===== config.mk =====
export PLATFORM = asap7
export DESIGN_NAME = booth_sequential_multiplier
export DESIGN_NICKNAME = d
export VERILOG_FILES = /design/src/rtl/booth_sequential_multiplier.sv
export SDC_FILE = /design/constraint.sdc
export NUM_CORES = 1
export LEC_CHECK = 0
export BUFFER_PORTS_ARGS = -buffer_cell BUFx2_ASAP7_75t_R
export CELL_PAD_IN_SITES_DETAIL_PLACEMENT = 1
export CELL_PAD_IN_SITES_GLOBAL_PLACEMENT = 2
export CORE_ASPECT_RATIO = 1.4
export CORE_MARGIN = 1.2
export CORE_UTILIZATION = 40
export CORNER = BC
export DETAILED_ROUTE_END_ITERATION = 12
export HOLD_SLACK_MARGIN = 3.0
export PLACE_DENSITY = 0.86
export SYNTH_ARGS = -nofsm -noshare
export SYNTH_HDL_FRONTEND = slang
export SYNTH_SLANG_ARGS = --single-unit

===== constraint.sdc =====
# times in ps, capacitances in fF
create_clock -name clk -period 340 [get_ports clk]
set_input_delay 17 -clock clk [delete_from_list [all_inputs] [get_ports clk]]
set_output_delay 17 -clock clk [all_outputs]
set_load 1 [all_outputs]

===== src/rtl/booth_sequential_multiplier.sv =====
// rtl/booth_sequential_multiplier.sv - radix-2 Booth sequential signed multiplier
//
// Purpose: multiplies two WIDTH-bit two's-complement operands, one Booth step
// per clock, producing a 2*WIDTH-bit two's-complement product.
//
// Ports:
//   clk           in   rising-edge clock
//   rst_n         in   asynchronous active-low reset
//   start         in   begin a multiplication (accepted only while ready=1)
//   multiplicand  in   WIDTH  operand M, sampled on the accept edge
//   multiplier    in   WIDTH  operand Q, sampled on the accept edge
//   ready         out  high while idle
//   done          out  one-cycle completion pulse
//   product       out  2*WIDTH  registered result, held until the next completion

module booth_sequential_multiplier #(
  parameter int WIDTH = 8
) (
  input  logic                 clk,
  input  logic                 rst_n,
  input  logic                 start,
  input  logic [WIDTH-1:0]     multiplicand,
  input  logic [WIDTH-1:0]     multiplier,
  output logic                 ready,
  output logic                 done,
  output logic [2*WIDTH-1:0]   product
);

  localparam int CW = $clog2(WIDTH + 1);
  localparam logic [CW-1:0] CNT_INIT = CW'(WIDTH);
  localparam logic [CW-1:0] CNT_ONE  = CW'(1);

  typedef enum logic [1:0] {
    S_IDLE = 2'd0,
    S_RUN  = 2'd1,
    S_DONE = 2'd2
  } state_t;

  state_t             r_state;
  state_t             w_next_state;

  logic [WIDTH-1:0]   r_m;
  logic [WIDTH:0]     r_a;
  logic [WIDTH-1:0]   r_q;
  logic               r_q_m1;
  logic [CW-1:0]      r_count;
  logic [2*WIDTH-1:0] r_product;

  logic [WIDTH:0]     w_m_ext;
  logic [WIDTH:0]     w_a_sum;
  logic [WIDTH:0]     w_a_next;
  logic [WIDTH-1:0]   w_q_next;
  logic               w_q_m1_next;
  logic               w_last;
  logic               w_ready;
  logic               w_done;

  // One extra accumulator bit keeps A - (most negative M) representable.
  assign w_m_ext = {r_m[WIDTH-1], r_m};
  assign w_last  = (r_count == CNT_ONE);

  // Booth step: add/subtract on {Q[0],Q_-1}, then arithmetic shift {A,Q,Q_-1}.
  always_comb begin
    w_a_sum = r_a;
    case ({r_q[0], r_q_m1})
      2'b01:   w_a_sum = r_a + w_m_ext;
      2'b10:   w_a_sum = r_a - w_m_ext;
      default: w_a_sum = r_a;
    endcase
    w_a_next    = {w_a_sum[WIDTH], w_a_sum[WIDTH:1]};
    w_q_next    = {w_a_sum[0], r_q[WIDTH-1:1]};
    w_q_m1_next = r_q[0];
  end

  // State register
  always_ff @(posedge clk or negedge rst_n) begin
    if (!rst_n) begin
      r_state <= S_IDLE;
    end else begin
      r_state <= w_next_state;
    end
  end

  // Next-state logic
  always_comb begin
    w_next_state = r_state;
    case (r_state)
      S_IDLE:  w_next_state = start ? S_RUN : S_IDLE;
      S_RUN:   w_next_state = w_last ? S_DONE : S_RUN;
      S_DONE:  w_next_state = S_IDLE;
      default: w_next_state = S_IDLE;
    endcase
  end

  // Output logic
  always_comb begin
    w_ready = 1'b0;
    w_done  = 1'b0;
    case (r_state)
      S_IDLE:  w_ready = 1'b1;
      S_DONE:  w_done  = 1'b1;
      default: begin
        w_ready = 1'b0;
        w_done  = 1'b0;
      end
    endcase
  end

  // Datapath
  always_ff @(posedge clk or negedge rst_n) begin
    if (!rst_n) begin
      r_m       <= '0;
      r_a       <= '0;
      r_q       <= '0;
      r_q_m1    <= 1'b0;
      r_count   <= '0;
      r_product <= '0;
    end else begin
      case (r_state)
        S_IDLE: begin
          if (start) begin
            r_m     <= multiplicand;
            r_a     <= '0;
            r_q     <= multiplier;
            r_q_m1  <= 1'b0;
            r_count <= CNT_INIT;
          end
        end
        S_RUN: begin
          r_a     <= w_a_next;
          r_q     <= w_q_next;
          r_q_m1  <= w_q_m1_next;
          r_count <= r_count - CNT_ONE;
          // Capture the final shifted value on the same edge that enters DONE.
          if (w_last) begin
            r_product <= {w_a_next[WIDTH-1:0], w_q_next};
          end
        end
        default: begin
        end
      endcase
    end
  end

  assign ready   = w_ready;
  assign done    = w_done;
  assign product = r_product;

endmodule


==> results of run 1 <==
==> worst min path at each step <==
stage	startpoint	end	depth (start not counted)
after floorplan	rst_n	product[0]$_DFFE_PN0P_	0
after global placement	multiplicand[6]	r_m[6]$_DFFE_PN0P_	2
after detailed placement	multiplicand[4]	r_m[4]$_DFFE_PN0P_	2
after CTS	multiplicand[4]	r_m[4]$_DFFE_PN0P_	4
after global routing	multiplicand[7]	r_m[7]$_DFFE_PN0P_	4
final	rst_n	r_m[4]$_DFFE_PN0P_	2
==> per-stage QoR <==
stage | util | worst slack [ps] | cell area [um^2]
6_report | 0.488 | 21.0 | 54.3
5_1_grt | 0.488 | 12.9 | 54.3
4_1_cts | 0.488 | 22.6 | 54.3
3_5_place_dp | 0.466 | 25.2 | 51.8
3_3_place_gp | 0.466 | 30.0 | 51.8
2_1_floorplan | - | 11.0 | 47.8
==> Yosys cell counts (9+ instances only) <==
| cell | n |
|---|---|
| BUFx2 | 14 |
| DFFASRHQNx1 | 47 |
| OA211x2 | 10 |
| AOI21x1 | 13 |
| XNOR2x2 | 14 |
| AO21x1 | 24 |
| NAND2x1 | 33 |
| AND2x2 | 14 |
| INVx1 | 30 |
| OA21x2 | 22 |
| OAI22x1 | 9 |
| NOR2x1 | 15 |
| AND3x1 | 12 |
==> routing by layer <==
metal  GRT usage  up-vias
M1             -     1263
M2         0.136     1903
M3         0.162      131
M4        0.0148       24
M5        0.0198        0
M6             0        0
M7             0        -
==> cell families after synthesis <==
family,Yosys count
other cells,1
buf+inv,54
xor+xnor,18
fa+ha+maj,4
compound gates,100
flops,47
simple gates,102
==> state kept, by name (all words and copies together) (netlist names) <==
register and cells:
r_count 4, r_state 2, r_q 8, product 16
r_m 8, r_a 8, r_q_m1 1
==> cell type report <==
class,count,area share
well taps,92,0.0494
tie cells,47,0.0378
clock inverters,1,0.00134
flip-flops and latches,47,0.328
multi-input cells,224,0.452
repair buffers,68,0.0931
inverters,32,0.0274
clock buffers,6,0.0107
==> impl_metrics.csv, run 1 <==
group,metric,value,unit
route,wl_m2,349,um
setup_path,reg2regPathDepth,11,
route,vias,3321,
synth,synthXorXnorAreaFrac,0.0633,
setup_path,setup.worst_path.end,"r_a[6]$_DFFE_PN0P_",
place,place_congestion,0.531,
place,place_hpwl,716,um
synth,postSynthCellCount,326,
setup_path,end_kind,"register",
setup_path,rrSetupSlack,21,ps
setup_path,cp-start-kind,"register",
route,dr_wl_m3,554,um
clock_tree,hold_buffers,25,
synth,synthSimpleGateAreaFrac,0.204,
sta,slew_headroom,0.442,
setup_path,path_class,"reg2reg",
final_layout,regArea,17.8,um^2
grt,grt_pass1_vias,3269,
route,post_drt_wl_per_cell,1.89,um
final_layout,layout-drive-gt1-share,0.367,
final_layout,multiInputGateArea,24.6,um^2
final_layout,layout_commonest_cell,"BUFx2",
clock_tree,cts_tree,"built",
outcome,status,"finished clean",
setup_path,cp_slowest_cell,"DFFASRHQNx1",
grt,grt_max_degree,48,
final_layout,fin_nets,446,
grt,overflow,0,
synth,yosys_warnings,1,
synth,synth-seq-area-share,0.389,
sta,hold_viol,0,
floorplan,initial_core_util,0.412,
sta,maxSlewViolCount,0,
sta,fmax,3130,MHz
setup_path,critPathMaxStageDelay,58,ps
floorplan,coreArea,111,um^2
route,dr.max_layer_used,"M5",
route,viasPerCell,6.42,
hold_path,hold_path_class,"in2async",
final_layout,final_cells,517,
clock_tree,clockRootBuffer,"BUFx4",
route,drt_wl_total,977,um
setup_path,path_delay_family,"compound AO/OA/AOI/OAI gates",
grt,grt_usage,0.0694,
floorplan,core.rowCount,46,
synth,synth_top_area_cell,"DFFASRHQNx1",
clock_tree,postCtsSetupRepairBufs,0,
floorplan,die_area,172,um^2
synth,async_flop_share,1.00,
sta,setup_viol,0,
setup_path,r2r_start,"r_m[0]$_DFFE_PN0P_",
sta,finalSetupTns,0,ps
setup_path,crit_fanout,6,
floorplan,die_y,15.1,um
clock_tree,clkSlewWorstSetupHoldPaths,21,ps
sta,period_share,0.938,
floorplan,ios,37,
setup_path,crit_path_cell_trace,"AO21x1, XOR2x2, FAx1, FAx1, NAND2x1, OA31x2, OA31x2, MAJx2, OAI21x1, OR4x1, OAI22x1",
route,drt_iter0_drc,60,
synth,ys.flop_type,"DFFASRHQNx1",
clock_tree,cts_buffer_depth,2,
final_layout,syn_to_final_growth,18.5,%
route,m4WireLength,46,um
sta,post-route-min-period,319,ps
clock_tree,htreeDepth,2,
route,drtPass1Iterations,4,
synth,yosys.area_share.adder,0.0146,
sta,tightest_slew,179,ps
setup_path,cp-startpoint,"r_m[0]$_DFFE_PN0P_",
synth,yosys-top-cells-area,"DFFASRHQNx1 (39%), NAND2x1 (6.3%), OA21x2 (4.9%)",
final_layout,layout_common_cells,"BUFx2 (62), DFFASRHQNx1 (47), TIEHIx1 (47)",
final_layout,fill_cells,761,
place,port_buffers,36,
final_layout,antennaDiodeCount,0,
setup_path,worst-path-stages,11,
flow_run,max_cap_viol_count,0,
place,placedCellCount,485,
route,drc_errors,0,
setup_path,cp.required,369,ps
clock_tree,clock_sinks,47,
synth,synth_compound_gate_area_share,0.254,
setup_path,cp_data_arrival_time,348,ps
route,antenna_left,0,
sta,holdWs,1.32,ps
grt,grt_pass1_wl,1580,um
synth,synth_top_cell_area_share,0.389,
synth,synth_comb_area_leader,"compound AO/OA/AOI/OAI gates",
sta,rsz0062_at_grt,"false",
synth,netlist_area,45.8,um^2
sta,finClkSkew,2.40,ps
synth,synth_cell_types,40,
clock_tree,cts_made_buffers,5,
floorplan,dieWidth,11.4,um
clock_tree,cts_resized,0,
setup_path,crit_buf_inv,0,
clock_tree,clock_latency,43,ps
synth,ys_ff_latch,47,
synth,syn_avg_cell_area,0.141,um^2
setup_path,reg2reg_to,"r_a[6]$_DFFE_PN0P_",
Power of run 1 is left out: the tool's default activity adds up to more than one toggle a clock period on the data nets, which glitch-free logic cannot reach.
==> run 2, diff against run 1 <==
==> config.mk (replaced) <==
export PLATFORM = asap7
export DESIGN_NAME = booth_sequential_multiplier
export DESIGN_NICKNAME = d
export VERILOG_FILES = /design/src/rtl/booth_sequential_multiplier.sv
export SDC_FILE = /design/constraint.sdc
export NUM_CORES = 1
export LEC_CHECK = 0
export CELL_PAD_IN_SITES_DETAIL_PLACEMENT = 1
export CELL_PAD_IN_SITES_GLOBAL_PLACEMENT = 2
export CORE_ASPECT_RATIO = 1.4
export CORE_MARGIN = 1.2
export CORE_UTILIZATION = 43
export CORNER = BC
export DETAILED_ROUTE_END_ITERATION = 12
export DONT_BUFFER_PORTS = 1
export HOLD_SLACK_MARGIN = 3.0
export PLACE_DENSITY = 0.87
export SYNTH_ARGS = -nofsm -noshare
export SYNTH_HDL_FRONTEND = slang
export SYNTH_SLANG_ARGS = --single-unit
==> run 2 against run 1 <==
- routed wire length grew 0.61%
- flip-flop and latch count unchanged
- fmax shrank 0.38%
- core utilization rose by 2.7 points
- largest cell class unchanged
==> impl_metrics.csv, run 2 (synthesized netlist as in run 1, its figures left out) <==
group,metric,value,unit
outcome,status,"finished clean",
clock_tree,clkSlewWorstSetupHoldPaths,19,ps
route,drt_wl_total,983,um
clock_tree,cts_made_buffers,5,
place,place_hpwl,695,um
floorplan,ios,37,
route,dr_wl_m3,558,um
setup_path,crit_fanout,6,
route,post_drt_wl_per_cell,1.99,um
flow_run,max_cap_viol_count,0,
route,m4WireLength,68,um
clock_tree,cts_tree,"built",
sta,finClkSkew,2.59,ps
clock_tree,clock_latency,43,ps
setup_path,setup.worst_path.end,"r_a[6]$_DFFE_PN0P_",
final_layout,layout_common_cells,"DFFASRHQNx1 (47), TIEHIx1 (47), BUFx2 (44)",
setup_path,worst-path-stages,11,
grt,grt_max_degree,48,
floorplan,coreArea,103,um^2
setup_path,cp-start-kind,"register",
hold_path,hold_path_class,"in2async",
final_layout,final_area,52.9,um^2
clock_tree,clockRootBuffer,"BUFx4",
clock_tree,postCtsSetupRepairBufs,0,
setup_path,cp-startpoint,"r_m[0]$_DFFE_PN0P_",
final_layout,layout-drive-gt1-share,0.339,
sta,period_share,0.942,
grt,grt_pass1_wl,1600,um
final_layout,multiInputGateArea,24.6,um^2
setup_path,crit_path_cell_trace,"AO21x1, XOR2x2, FAx1, FAx1, NAND2x1, OA31x2, OA31x2, MAJx2, OAI21x1, OR4x1, OAI22x1",
final_layout,fin_nets,428,
grt,grt_pass1_vias,3203,
sta,finalSetupTns,0,ps
floorplan,initial_core_util,0.446,
sta,hold_viol,0,
setup_path,rrSetupSlack,20,ps
route,antenna_left,0,
floorplan,core.rowCount,44,
sta,post-route-min-period,320,ps
setup_path,crit_buf_inv,0,
place,place_area,49.1,um^2
sta,slew_headroom,0.475,
setup_path,reg2reg_to,"r_a[6]$_DFFE_PN0P_",
setup_path,cp_slowest_cell,"DFFASRHQNx1",
place,place_congestion,0.541,
setup_path,path_delay_family,"compound AO/OA/AOI/OAI gates",
setup_path,end_kind,"register",
grt,overflow,0,
clock_tree,cts_resized,0,
sta,tightest_slew,168,ps
final_layout,fill_cells,721,
floorplan,die_area,163,um^2
final_layout,syn_to_final_growth,15.4,%
sta,maxSlewViolCount,0,
sta,fmax,3120,MHz
route,wl_m2,329,um
clock_tree,cts_buffer_depth,2,
setup_path,reg2regPathDepth,11,
route,drt_iter0_drc,68,
setup_path,r2r_start,"r_m[0]$_DFFE_PN0P_",
floorplan,die_y,14.6,um
setup_path,cp.required,368,ps
route,vias,3253,
sta,setup_viol,0,
final_layout,largest_reg_flops,16,
clock_tree,htreeDepth,2,
route,drc_errors,0,
setup_path,critPathMaxStageDelay,58,ps
clock_tree,clock_sinks,47,
clock_tree,hold_buffers,43,
route,dr.max_layer_used,"M5",
final_layout,antennaDiodeCount,0,
final_layout,regArea,17.8,um^2
route,viasPerCell,6.57,
route,drtPass1Iterations,4,
setup_path,path_class,"reg2reg",
place,port_buffers,0,
setup_path,cp_data_arrival_time,349,ps
floorplan,dieWidth,11.1,um
sta,rsz0062_at_grt,"false",
grt,grt_usage,0.0763,
## run 2: cell count changes in the layout (fill, tap and decap cells not counted), sizes merged
cell,previous run,this run
BUF,74,56
## run 2: layout make-up
class / count / area share
clock buffer: 6 / 0.0110
clock inverter: 1 / 0.00138
inverter: 32 / 0.0281
multi-input combinational: 224 / 0.464
sequential: 47 / 0.337
tap: 88 / 0.0485
tie: 47 / 0.0389
timing repair buffer: 50 / 0.0708
## run 2: per-stage QoR
step,instances,setup WS [ps],hold slack [ps],util
after floorplan,372,11.0,0.0965,-
after global placement,445,29.8,1.11,0.478
after detailed placement,445,23.2,0.907,0.478
after CTS,495,21.1,7.15,0.515
after global routing,495,8.54,7.81,0.515
final,495,19.8,7.26,0.515
## run 2: layer usage
metal / up-vias / track usage
M7: - / 0
M5: 0 / 0.0190
M3: 135 / 0.176
M6: 0 / 0
M4: 29 / 0.0231
M2: 1863 / 0.148
M1: 1226 / -
## run 2: worst min path at each step
stage,start,to,depth (start not counted)
after floorplan,rst_n,product[0]$_DFFE_PN0P_,0
after global placement,rst_n,product[9]$_DFFE_PN0P_,0
after detailed placement,rst_n,product[5]$_DFFE_PN0P_,0
after CTS,start,r_q[3]$_DFFE_PN0P_,2
after global routing,multiplicand[2],r_m[2]$_DFFE_PN0P_,4
final,rst_n,product[12]$_DFFE_PN0P_,2
Power of run 2 is left out for the same reason.
